**src/rtl/mips_cpu_muldiv.sv**
```systemverilog
// Iterative multiply/divide unit with HI/LO registers.
// 32-cycle shift-add multiply and restoring divide on operand magnitudes,
// with sign correction applied when the result is written into HI/LO.
module mips_cpu_muldiv (
    input  logic        clk,
    input  logic        reset,
    input  logic        start,
    input  logic [4:0]  CtrlALUOp,
    input  logic        CtrlHiSel,
    input  logic [31:0] A,
    input  logic [31:0] B,
    output logic        busy,
    output logic        done,
    output logic [31:0] hi,
    output logic [31:0] lo
);

    localparam logic [4:0] OP_MUL  = 5'd2;
    localparam logic [4:0] OP_MULU = 5'd22;
    localparam logic [4:0] OP_DIV  = 5'd3;
    localparam logic [4:0] OP_DIVU = 5'd23;
    localparam logic [4:0] OP_PAS  = 5'd19;

    typedef enum logic [1:0] {IDLE, RUN, FIN} state_t;

    state_t      state, state_next;
    logic [5:0]  count;
    logic        is_div;
    logic        neg_q;      // quotient / full product must be negated
    logic        neg_r;      // remainder must be negated (dividend sign)
    logic        div_zero;
    logic [31:0] opnd;       // multiplicand or divisor magnitude
    logic [63:0] work;       // {upper partial, lower multiplier/quotient}

    logic        op_valid, op_signed, op_div, accept;
    logic        a_neg, b_neg;
    logic [31:0] abs_a, abs_b;
    logic [32:0] mul_sum;
    logic [63:0] mul_next;
    logic [32:0] div_shift;
    logic [31:0] div_diff;
    logic        div_ge;
    logic [63:0] div_next;
    logic [63:0] prod_fix;

    function automatic logic [31:0] neg_if32(input logic neg, input logic [31:0] v);
        return neg ? (~v + 32'd1) : v;
    endfunction

    function automatic logic [63:0] neg_if64(input logic neg, input logic [63:0] v);
        return neg ? (~v + 64'd1) : v;
    endfunction

    assign op_div    = (CtrlALUOp == OP_DIV) || (CtrlALUOp == OP_DIVU);
    assign op_signed = (CtrlALUOp == OP_MUL) || (CtrlALUOp == OP_DIV);
    assign op_valid  = op_div || (CtrlALUOp == OP_MUL) || (CtrlALUOp == OP_MULU);
    assign accept    = start && (state == IDLE) && op_valid;

    assign a_neg = op_signed && A[31];
    assign b_neg = op_signed && B[31];
    assign abs_a = neg_if32(a_neg, A);
    assign abs_b = neg_if32(b_neg, B);

    // One shift-add step: add multiplicand when multiplier LSB is set, then shift right.
    assign mul_sum  = {1'b0, work[63:32]} + (work[0] ? {1'b0, opnd} : 33'd0);
    assign mul_next = {mul_sum, work[31:1]};

    // One restoring step: shift next dividend bit into the remainder, subtract if it fits.
    // With a zero divisor every step "fits", leaving quotient all-ones and remainder |A|.
    assign div_shift = {work[63:32], work[31]};
    assign div_ge    = div_shift >= {1'b0, opnd};
    assign div_diff  = div_shift[31:0] - opnd;
    assign div_next  = {(div_ge ? div_diff : div_shift[31:0]), work[30:0], div_ge};

    assign prod_fix = neg_if64(neg_q, work);

    assign busy = (state != IDLE);

    // State register.
    always_ff @(posedge clk) begin
        if (reset) state <= IDLE;
        else       state <= state_next;
    end

    // Next-state logic: 32 RUN cycles then one FIN cycle.
    always_comb begin
        state_next = state;
        case (state)
            IDLE:    if (accept) state_next = RUN;
            RUN:     if (count == 6'd31) state_next = FIN;
            FIN:     state_next = IDLE;
            default: state_next = IDLE;
        endcase
    end

    // Datapath: operand latch, iteration, result write-back and PAS moves.
    always_ff @(posedge clk) begin
        if (reset) begin
            count    <= 6'd0;
            is_div   <= 1'b0;
            neg_q    <= 1'b0;
            neg_r    <= 1'b0;
            div_zero <= 1'b0;
            opnd     <= 32'd0;
            work     <= 64'd0;
            hi       <= 32'd0;
            lo       <= 32'd0;
            done     <= 1'b0;
        end else begin
            done <= 1'b0;
            case (state)
                IDLE: begin
                    if (accept) begin
                        count    <= 6'd0;
                        is_div   <= op_div;
                        neg_q    <= a_neg ^ b_neg;
                        neg_r    <= a_neg;
                        div_zero <= (B == 32'd0);
                        opnd     <= op_div ? abs_b : abs_a;
                        work     <= {32'd0, (op_div ? abs_a : abs_b)};
                    end else if (start && (CtrlALUOp == OP_PAS)) begin
                        if (CtrlHiSel) hi <= A;
                        else           lo <= A;
                    end
                end
                RUN: begin
                    work  <= is_div ? div_next : mul_next;
                    count <= count + 6'd1;
                end
                FIN: begin
                    if (is_div) begin
                        hi <= neg_if32(neg_r, work[63:32]);
                        lo <= div_zero ? 32'hFFFF_FFFF : neg_if32(neg_q, work[31:0]);
                    end else begin
                        hi <= prod_fix[63:32];
                        lo <= prod_fix[31:0];
                    end
                    done <= 1'b1;
                end
                default: ;
            endcase
        end
    end

endmodule

```
**config.mk**
```make
export PLATFORM = asap7
export DESIGN_NAME = mips_cpu_muldiv
export DESIGN_NICKNAME = d
export VERILOG_FILES = /design/src/rtl/mips_cpu_muldiv.sv
export SDC_FILE = /design/constraint.sdc
export NUM_CORES = 1
export LEC_CHECK = 0
export ABC_AREA = 1
export BUFFER_PORTS_ARGS = -buffer_cell BUFx2_ASAP7_75t_R
export CAP_MARGIN = 40
export CORE_UTILIZATION = 58
export CORNER = BC
export CTS_BUF_LIST = BUFx8_ASAP7_75t_R
export DETAILED_ROUTE_END_ITERATION = 8
export MAX_ROUTING_LAYER = M5
export PLACE_DENSITY = 0.85
export SYNTH_ARGS = -nofsm -noshare
export SYNTH_HDL_FRONTEND = slang
export SYNTH_SLANG_ARGS = --single-unit
```
**constraint.sdc**
```tcl
# times in ps, capacitances in fF
create_clock -name clk -period 300 [get_ports clk]
set_input_delay 60 -clock clk [delete_from_list [all_inputs] [get_ports clk]]
set_output_delay 60 -clock clk [all_outputs]
set_load 10 [all_outputs]
```
==> impl_results.md, run 1 <==
* Floorplan row count at 86
* Full die area at 649 sq um
* Ports at 139
* Library cell used as clock root buffer: BUFx8
* Tcrit/Tclk final at 0.997
* Post-DR wirelength/cell at 2.87 um
* CTS tree: done
* Final-report hold violation count at 0
* Share of cells above drive strength 1 at 0.295
* Global placer's final weighted congestion at 0.793
* Hold-fix buffers at CTS at 0
* Worst path arrival time at 341 ps
* DIE HEIGHT at 25.5 um
* Top-count cell post-synth: INVx1
* Power spent charging and discharging nets at 1.04 mW
* Total power density per cell area at 7660 nW/um^2
* Post-detailed-route DRC marker count at 0
* Final ANT Viol Nets at 0
* Layout overhead on the synthesized area at 8.07%
* Switching Fraction at 0.392
* Global-route wire length before repair at 13900 um
* Min Tclk post-route at 299 ps
* M2 wire length at 2880 um
* Worst slack at placement at 5.13 ps
* Final setup vio count at 0
* Via count at 27900
* Max frequency at 3340 MHz
* Clock latency reported for the late side of the worst-skew pair at 56 ps
* Largest net degree at the start of global routing at 72
* Relative max-transition margin at 0.203
* Sequential power share at 0.351
* Critical Path Fanout Max at 9
* Cell with the biggest individual delay on the critical path: DFFHQNx2
* Hold WC Path Type: input pin to register
* Fraction of power consumed by combinational cells at 0.381
* Number of buffers inserted by port buffering at 138
* Power, Total at 2.65 mW
* Max-slew violation count at 0
* CP required at 341 ps
* Cell accounting for the most synthesized area: DFFHQNx1
* Synth top area share at 0.158
* Post-synth design cell area at 320 sq um
* WP buf/inv at 2
* Post-detailed-placement half-perimeter wirelength at 7740 um
* Cells after synthesis at 3003
* Leading register cell type out of synthesis: DFFHQNx1
* Via count of the first global-routing pass at 24700
* Static Leak at 257 nW
* Total congestion overflow after global routing at 0
* Count of distinct cell types in the synthesized netlist at 44
* Post-synthesis net count at 3078
* CTS H-tree lvls at 4
* Total wirelength of the detailed-routed design at 9630 um
* Maximum clock insertion buffer count at 2
* Clock slew at reported path FFs at 18 ps
* Worst Setup End Kind: register
* Aggregate negative setup slack at 0 ps
* Critical Path Max Stage Delay at 54 ps
* Average cell area after synthesis at 0.107 sq um
* Starting density of the core at 0.588
* Most used standard cells in the synthesized netlist: 410 x INVx1, 350 x NAND2x1, 310 x NOR2x1
* Fraction of power consumed by the clock network at 0.268
* Proportion of register bits with asynchronous set or reset after synthesis at 0
* Run status: completed
* Antenna Cells at 0
* Synthesis Warnings at 1
* Net count reported at finish at 3242
* Core region area at 544 sq um
* M4 wire length at 1520 um
* Die X at 25.5 um
* Internal Dissipation at 1.61 mW
* Crit Path Category: register to register
* Vias per std cell at 8.31
* RSZ-0062 raised after global routing: yes
* Skew final at 5.87 ps
* Synth top area cells: DFFHQNx1 16%, AOI21x1 10%, NAND2x1 9.6%
* Worst slew pin tran at 255 ps
* Finished Core Util at 0.635
* Least setup slack across all paths after layout at 0.878 ps
* Detailed Routing Iterations Pass 1 at 4
* Crit-path cells: BUFx12f -> BUFx12f -> NOR2x2 -> NAND2x1 -> NAND2x2 -> NOR2x1 -> NAND2x1 -> NOR2x1 -> NAND2x1 -> AOI21x1 -> OAI21x1 -> OAI21x1 -> NOR2x1 -> OAI21x1 -> AOI21x1
* First-iteration detailed-routing DRC count at 548
* Flop-to-flop setup slack at 0.9 ps
* Number of clock sinks at 173
* Clock buffer count from CTS at 17
* Launching element type of the critical path: register
* Count of maximum capacitance violations at 0
* Sequential element share of the synthesized area at 0.158
* Maximum vdd ir drop at 3.46 mV
* Category of cells accounting for the largest share of critical-path delay: simple AND/OR/NAND/NOR gates
* Overall global routing resource usage at 0.225
* M3 routed WL at 4660 um
* Synthesis-stage register bit count at 173
-- per-layer routing --
layer	global-route usage	vias up	share of wire
M1	-	10100	-
M2	0.376	14600	0.30
M3	0.355	2701	0.48
M4	0.0515	414	0.16
M5	0.0590	0	0.058
M6	-	0	0
M7	-	-	0
-- cells in the final DEF (no fill, tap or decap), types with 4 or more instances in the layout --
| cell type | count |
|---|---|
| NOR3x1 | 13 |
| AND3x1 | 76 |
| OR2x2 | 5 |
| XOR2x2 | 129 |
| INVx2 | 27 |
| XNOR2x2 | 41 |
| BUFx8 | 19 |
| BUFx2 | 137 |
| NAND2x2 | 22 |
| BUFx6f | 24 |
| AOI221x1 | 20 |
| AND2x2 | 148 |
| OAI21x1 | 239 |
| NOR2x1 | 292 |
| AOI21x1 | 285 |
| OA211x2 | 15 |
| NAND3x2 | 4 |
| AOI22x1 | 6 |
| BUFx3 | 148 |
| OR3x1 | 8 |
| AO22x1 | 14 |
| NOR2x2 | 32 |
| OR5x1 | 6 |
| OAI22x1 | 14 |
| OR4x1 | 13 |
| AO21x1 | 299 |
| NAND3x1 | 20 |
| AOI211x1 | 4 |
| DFFHQNx1 | 169 |
| AND4x1 | 19 |
| NAND2x1 | 337 |
| OA21x2 | 158 |
| DFFHQNx2 | 4 |
| INVx1 | 401 |
-- area by class of cell --
| type | count | area [sq um] |
|---|---|---|
| timing repair buffer | 314 | 27.8 |
| multi-input combinational | 2234 | 238 |
| tap | 172 | 5.02 |
| clock inverter | 13 | 1.72 |
| inverter | 427 | 19.1 |
| fill | 2537 | 198 |
| sequential | 173 | 50.5 |
| clock buffer | 19 | 3.32 |
-- through the flow --
| stage | cells | area [sq um] | hold WS (ps) |
|---|---|---|---|
| final | 3352 | 346 | 33.7 |
| after global routing | 3352 | 346 | 33.2 |
| after CTS | 3326 | 341 | 31.3 |
| after detailed placement | 3294 | 336 | 40.2 |
| after global placement | 3294 | 336 | 40.6 |
| after floorplan | 3003 | 320 | 39.1 |
-- flip-flops by register name, indices dropped and copies added, names as in the netlist --
register and count:
is_div 1, lo 32, done 1, state 2, work 64, neg_q 1, hi 32, opnd 32
neg_r 1, div_zero 1, count 6
-- cells by family after synthesis --
kind of cell	Yosys count	share of synthesized area
AND/OR/NAND/NOR	999	0.289
adder cells (fa/ha/maj)	4	0.00210
flip-flops	173	0.158
buffers and inverters	596	0.104
XOR/XNOR	172	0.0863
AO/OA/AOI/OAI	1059	0.361
-- power by group through the flow --
stage               clock [mW]  sequential [mW]  combinational [mW]
global placement             0            0.958               0.964
CTS                      0.698            0.929               0.977
global route             0.724            0.930                1.03
detailed placement           0            0.958               0.974
floorplan                    0            0.946               0.824
finish                   0.709            0.930                1.01
-- path summary, 6_finish.rpt --
kind	start	endpoint	cells after the start
setup / recovery	work[0]	work[60]	15
hold / removal	reset	lo[7]	2
setup reg to reg	work[0]	work[60]	15
hold reg to reg	lo[8]	lo[8]	1
-- what timing repair did --
action                                 CTS  global route
resized for setup                        0            53
endpoints found under the hold margin    0             0
setup endpoints to repair                0            15
setup buffers                            0            25
Power figures use the tool's default switching activity.
==> inputs of run 2 (changes only) <==
--- a/config.mk
+++ b/config.mk
@@ -8,12 +8,13 @@
 export ABC_AREA = 1
 export BUFFER_PORTS_ARGS = -buffer_cell BUFx2_ASAP7_75t_R
 export CAP_MARGIN = 40
-export CORE_UTILIZATION = 58
+export CORE_UTILIZATION = 46
 export CORNER = BC
 export CTS_BUF_LIST = BUFx8_ASAP7_75t_R
 export DETAILED_ROUTE_END_ITERATION = 8
 export MAX_ROUTING_LAYER = M5
-export PLACE_DENSITY = 0.85
+export PLACE_DENSITY = 0.71
+export SKIP_CTS_REPAIR_TIMING = 1
 export SYNTH_ARGS = -nofsm -noshare
 export SYNTH_HDL_FRONTEND = slang
 export SYNTH_SLANG_ARGS = --single-unit
==> run 2 against run 1 <==
Against the previous run:
- register-to-register slack better by 6 ps
- total power up 0.30%
- global-route usage down 4.2 points
- sequential power about the same
- flip-flop and latch count unchanged
- first-iteration DRC count down 2.4%
==> impl_results.md, run 2 (synthesis results as in run 1) <==
* Min Tclk post-route at 294 ps
* CTS H-tree lvls at 4
* Overall global routing resource usage at 0.183
* Worst slack at placement at 10.9 ps
* Max-slew violation count at 0
* Worst slew pin tran at 151 ps
* Critical Path Fanout Max at 10
* Core region area at 689 sq um
* Hold WC Path Type: input pin to register
* Post-detailed-route DRC marker count at 0
* Final ANT Viol Nets at 0
* Total wirelength of the detailed-routed design at 9600 um
* Starting density of the core at 0.464
* Library cell used as clock root buffer: BUFx8
* Fraction of power consumed by combinational cells at 0.379
* Worst hold path stage count at 3
* Clock slew at reported path FFs at 19 ps
* Full die area at 805 sq um
* Biggest register: work
* Count of maximum capacitance violations at 0
* Share of cells above drive strength 1 at 0.286
* Clock buffer count from CTS at 17
* Global-route wire length before repair at 13900 um
* Run status: completed
* Via count at 27200
* Filler cells at 3783
* Worst Reg-to-Reg Cells at 15
* Most frequent standard cell in the layout excluding fill and tap cells: INVx1
* Number of standard cells in the final layout excluding fillers at 3419
* Endpoint of the worst-slack reg-to-reg timing path: work[56]
* Flop-to-flop setup slack at 6 ps
* Skew final at 5.55 ps
* Static Leak at 255 nW
* Area of the multi-input gates at 237 sq um
* Internal Dissipation at 1.59 mW
* Beginning of the worst register-to-register path: work[0]
* DIE HEIGHT at 28.4 um
* Detailed Routing Iterations Pass 1 at 6
* Worst hold slack after final layout at 36.5 ps
* Floorplan row count at 97
* Post-detailed-placement half-perimeter wirelength at 7980 um
* Maximum vdd ir drop at 4.28 mV
* Max frequency at 3410 MHz
* Vias per std cell at 7.94
* Flip-flop count of the largest register, all copies and words added at 64
* Die X at 28.4 um
* Final-report hold violation count at 0
* Post-DR wirelength/cell at 2.81 um
* Source of the worst hold timing path: A[11]
* Tcrit/Tclk final at 0.979
* Total power density per cell area at 7680 nW/um^2
* Relative max-transition margin at 0.528
* Largest net degree at the start of global routing at 63
* Power spent charging and discharging nets at 1.06 mW
* Total congestion overflow after global routing at 0
* Clock latency reported for the late side of the worst-skew pair at 54 ps
* Sequential power share at 0.349
* Net count reported at finish at 3238
* CTS tree: done
* Switching Fraction at 0.400
* Number of cells in the design after placement at 3379
* Final setup vio count at 0
* Launching element type of the critical path: register
* Fraction of power consumed by the clock network at 0.272
* Maximum clock insertion buffer count at 2
* Number of clock sinks at 173
* Sequential Area at 50.6 sq um
* Global placer's final weighted congestion at 0.755
* Crit Path Category: register to register
* First-iteration detailed-routing DRC count at 535
* CP required at 341 ps
* Via count of the first global-routing pass at 23100
* Hold endpoint: lo[11]
* Most frequent cells in the layout: 404 x INVx1, 348 x NAND2x1, 307 x NOR2x1, 299 x AO21x1, 285 x AOI21x1
* Worst path arrival time at 334 ps
* Number of buffers inserted by port buffering at 138
* Layout overhead on the synthesized area at 8.19%
* Antenna Cells at 0
* Worst Setup End Kind: register
* Ports at 139
* Least setup slack across all paths after layout at 6.38 ps
* RSZ-0062 raised after global routing: yes
run 2: cell count changes in the layout (fill, tap and decap cells not counted), sizes merged:
cell / delta
INV: -2
CKINVDC: +4
BUF: -6
run 2: stage by stage:
stage | area (sq um) | setup TNS, ps | total power, mW | util
detailed placement | 339 | 0 | 1.95 | 0.492
CTS | 345 | 0 | 2.64 | 0.501
floorplan | 320 | 0 | 1.77 | -
global placement | 339 | 0 | 1.94 | 0.492
finish | 346 | 0 | 2.66 | 0.502
global route | 346 | -2.35 | 2.71 | 0.502
run 2: layout make-up:
cell class / instances / share of cell area
multi-input combinational: 2234 / 0.683
inverter: 427 / 0.0550
timing repair buffer: 310 / 0.0779
tap: 243 / 0.0205
clock inverter: 15 / 0.00851
sequential: 173 / 0.146
clock buffer: 17 / 0.00859
run 2: power by group through the flow:
stage               Combinational (mW)  Clock (mW)  Sequential (mW)
CTS                              0.989       0.719            0.928
detailed placement               0.987           0            0.958
finish                            1.01       0.722            0.928
global route                      1.03       0.750            0.928
global placement                 0.985           0            0.958
floorplan                        0.824           0            0.946
run 2: layer usage:
metal / GRT usage / wire [um] / up-vias
M6: - / 0 / 0
M3: 0.289 / 4710 / 2061
M1: - / - / 10100
M7: - / 0 / -
M5: 0.0216 / 199 / 0
M4: 0.0283 / 1190 / 189
M2: 0.343 / 3510 / 14800
run 2: critical path: stages (launching register included):
cell	delay, ps
DFFHQNx1	44
BUFx6f	19
BUFx6f	17
NOR2x1	13
XOR2x2	31
INVx1	12
NAND2x1	20
NOR2x1	20
NAND2x1	15
OR2x2	17
NOR2x1	11
INVx1	13
NAND3x1	10
AOI21x1	12
OAI21x1	9
AOI21x1	11
run 2: how the worst max path moves through the flow:
stage,startpoint,cells after the start,endpoint,slack [ps]
floorplan,work[0],16,work[55],4
global placement,work[0],15,work[56],15
detailed placement,work[0],17,work[58],11
CTS,work[0],17,work[58],3
global route,work[0],14,work[49],-2
finish,work[0],15,work[56],6
==> inputs of run 3 (changes only) <==
--- a/config.mk
+++ b/config.mk
@@ -7,13 +7,12 @@
 export LEC_CHECK = 0
 export ABC_AREA = 1
 export BUFFER_PORTS_ARGS = -buffer_cell BUFx2_ASAP7_75t_R
-export CAP_MARGIN = 40
-export CORE_UTILIZATION = 46
+export CORE_UTILIZATION = 58
 export CORNER = BC
 export CTS_BUF_LIST = BUFx8_ASAP7_75t_R
 export DETAILED_ROUTE_END_ITERATION = 8
 export MAX_ROUTING_LAYER = M5
-export PLACE_DENSITY = 0.71
+export PLACE_DENSITY = 0.85
 export SKIP_CTS_REPAIR_TIMING = 1
 export SYNTH_ARGS = -nofsm -noshare
 export SYNTH_HDL_FRONTEND = slang
==> constraint.sdc (replaced) <==
# times in ps, capacitances in fF
create_clock -name clk -period 240 [get_ports clk]
set_input_delay 48 -clock clk [delete_from_list [all_inputs] [get_ports clk]]
set_output_delay 48 -clock clk [all_outputs]
set_load 10 [all_outputs]
==> run 3 against run 2 <==
Against the previous run:
- the run now ends with setup timing unresolved
- first-iteration DRC count increased by 39%
- critical path depth unchanged
- die area is 19% lower
- combinational power rose by 58%
- total power increased by 39%
- worst setup slack worse by 68 ps
- cell count rose by 13%
- hold slack got worse by 15 ps
- non-clock buffer count rose by 522
- utilization rose by 23 points
- global-route usage is 6.3 points higher
- critical endpoint is now work[61]
- largest power group unchanged
==> impl_results.md, run 3 (synthesis results as in run 1) <==
* Global-route wire length before repair at 15200 um
* Beginning of the worst register-to-register path: work[0]
* Net count reported at finish at 3760
* CTS H-tree lvls at 4
* Total wirelength of the detailed-routed design at 11200 um
* Least setup slack across all paths after layout at -61.5 ps
* Cell with the biggest individual delay on the critical path: DFFHQNx2
* Crit Path Category: register to register
* Power spent charging and discharging nets at 1.48 mW
* Worst slew pin tran at 176 ps
* Largest net degree at the start of global routing at 63
* Antenna Cells at 0
* Total congestion overflow after global routing at 0
* Via count of the first global-routing pass at 27700
* Critical Path Fanout Max at 6
* Floorplan row count at 86
* Fraction of power consumed by the clock network at 0.258
* Critical path destination: work[61]
* Finished Core Util at 0.735
* Final setup vio count at 84
* Post-detailed-placement half-perimeter wirelength at 8540 um
* Relative max-transition margin at 0.449
* Number of buffers inserted by port buffering at 138
* Worst setup path startpoint: work[0]
* Static Leak at 329 nW
* Flip-flop count of the largest register, all copies and words added at 64
* Clock latency reported for the late side of the worst-skew pair at 60 ps
* Number of clock sinks at 173
* Worst Setup End Kind: register
* Maximum vdd ir drop at 4.96 mV
* Switching Fraction at 0.401
* Global placer's final weighted congestion at 0.767
* Skew final at 8.44 ps
* Post-DR wirelength/cell at 2.91 um
* Biggest register: work
* Maximum clock insertion buffer count at 2
* Run status: finished with violations
* Worst path arrival time at 343 ps
* Flop-to-flop setup slack at -61 ps
* Share of cells above drive strength 1 at 0.420
* Die X at 25.5 um
* Library cell used as clock root buffer: BUFx8
* Internal Dissipation at 2.22 mW
* Starting density of the core at 0.588
* Total power density per cell area at 9260 nW/um^2
* Vias per std cell at 8.22
* Aggregate negative setup slack at -2851 ps
* M2 wire length at 3030 um
* Sequential power share at 0.310
* Most frequent cells in the layout: 608 x BUFx3, 377 x INVx1, 315 x NAND2x1, 296 x AO21x1, 285 x AOI21x1
* Hold WC Path Type: input pin to register
* Worst Reg-to-Reg Cells at 15
* Tcrit/Tclk final at 1.26
* Core region area at 544 sq um
* Final-report hold violation count at 0
* Via count at 31800
* Launching element type of the critical path: register
* M4 wire length at 1870 um
* Endpoint of the worst-slack reg-to-reg timing path: work[61]
* Overall global routing resource usage at 0.246
* Max-slew violation count at 0
* Critical Path Max Stage Delay at 50 ps
* Full die area at 649 sq um
* Max frequency at 3320 MHz
* CP required at 282 ps
* CTS tree: done
* Clock buffer count from CTS at 17
* Fraction of power consumed by combinational cells at 0.432
* Worst slack at placement at -40.3 ps
* Count of maximum capacitance violations at 0
* Post-detailed-route DRC marker count at 0
* RSZ-0062 raised after global routing: yes
* Final ANT Viol Nets at 0
* M3 routed WL at 5610 um
* First-iteration detailed-routing DRC count at 743
* DIE HEIGHT at 25.5 um
* Min Tclk post-route at 301 ps
* Ports at 139
* Layout overhead on the synthesized area at 25.1%
* Detailed Routing Iterations Pass 1 at 5
* Clock slew at reported path FFs at 17 ps
* Violated checks: setup timing
* Crit-path cells: BUFx6f -> BUFx12f -> NOR2x2 -> INVx2 -> FAx1 -> AOI211x1 -> BUFx3 -> NOR3x1 -> OAI21x1 -> AOI21x1 -> OAI21x1 -> AND2x2 -> NOR2x1 -> OAI21x1 -> AOI21x1
* Crit path top cell by count: OAI21x1
* Most frequent standard cell in the layout excluding fill and tap cells: BUFx3
run 3: worst min path at each step:
stage | depth (start not counted) | end | from
6_report | 3 | lo[11] | A[11]
4_1_cts | 2 | opnd[26] | reset
5_1_grt | 3 | lo[11] | A[11]
3_5_place_dp | 1 | lo[8] | lo[8]
3_3_place_gp | 1 | lo[7] | lo[7]
2_1_floorplan | 1 | lo[7] | lo[7]
run 3: per-stage QoR:
stage / hold WS, ps / cells / area (sq um) / total power [mW]
after global routing: 18.3 / 3870 / 400 / 3.75
final: 21.8 / 3870 / 400 / 3.71
after CTS: 16.8 / 3816 / 390 / 3.56
after floorplan: 39.1 / 3003 / 323 / 2.25
after global placement: 40.6 / 3784 / 383 / 2.64
after detailed placement: 40.7 / 3784 / 383 / 2.66
run 3: layout make-up:
| cell class | instances | area, sq um |
|---|---|---|
| clock buffer | 17 | 2.97 |
| timing repair buffer | 832 | 76.2 |
| multi-input combinational | 2234 | 242 |
| clock inverter | 15 | 3.91 |
| inverter | 427 | 19.4 |
| tap | 172 | 5.02 |
| sequential | 173 | 50.8 |
| fill | 1961 | 144 |
run 3: power by group through the flow:
stage	registers [mW]	logic (mW)	clock network, mW
after floorplan	1.18	1.07	0
after global placement	1.19	1.46	0
after detailed placement	1.19	1.47	0
after CTS	1.15	1.48	0.933
after global routing	1.15	1.63	0.974
final	1.15	1.60	0.955
run 3: routing by layer:
metal  track usage  vias to the layer above  part of all wire
M2           0.383                    16600              0.27
M5          0.0762                        0             0.065
M7               -                        -                 0
M4          0.0696                      568              0.17
M6               -                        0                 0
M3           0.394                     3533              0.50
M1               -                    11100                 -
run 3: worst max-delay path: cells and delay by family, from the launching register on:
| kind | cells | cell delay [ps] |
|---|---|---|
| compound gates | 6 | 95 |
| buf+inv | 4 | 65 |
| flops | 1 | 50 |
| simple gates | 4 | 50 |
| fa+ha+maj | 1 | 22 |
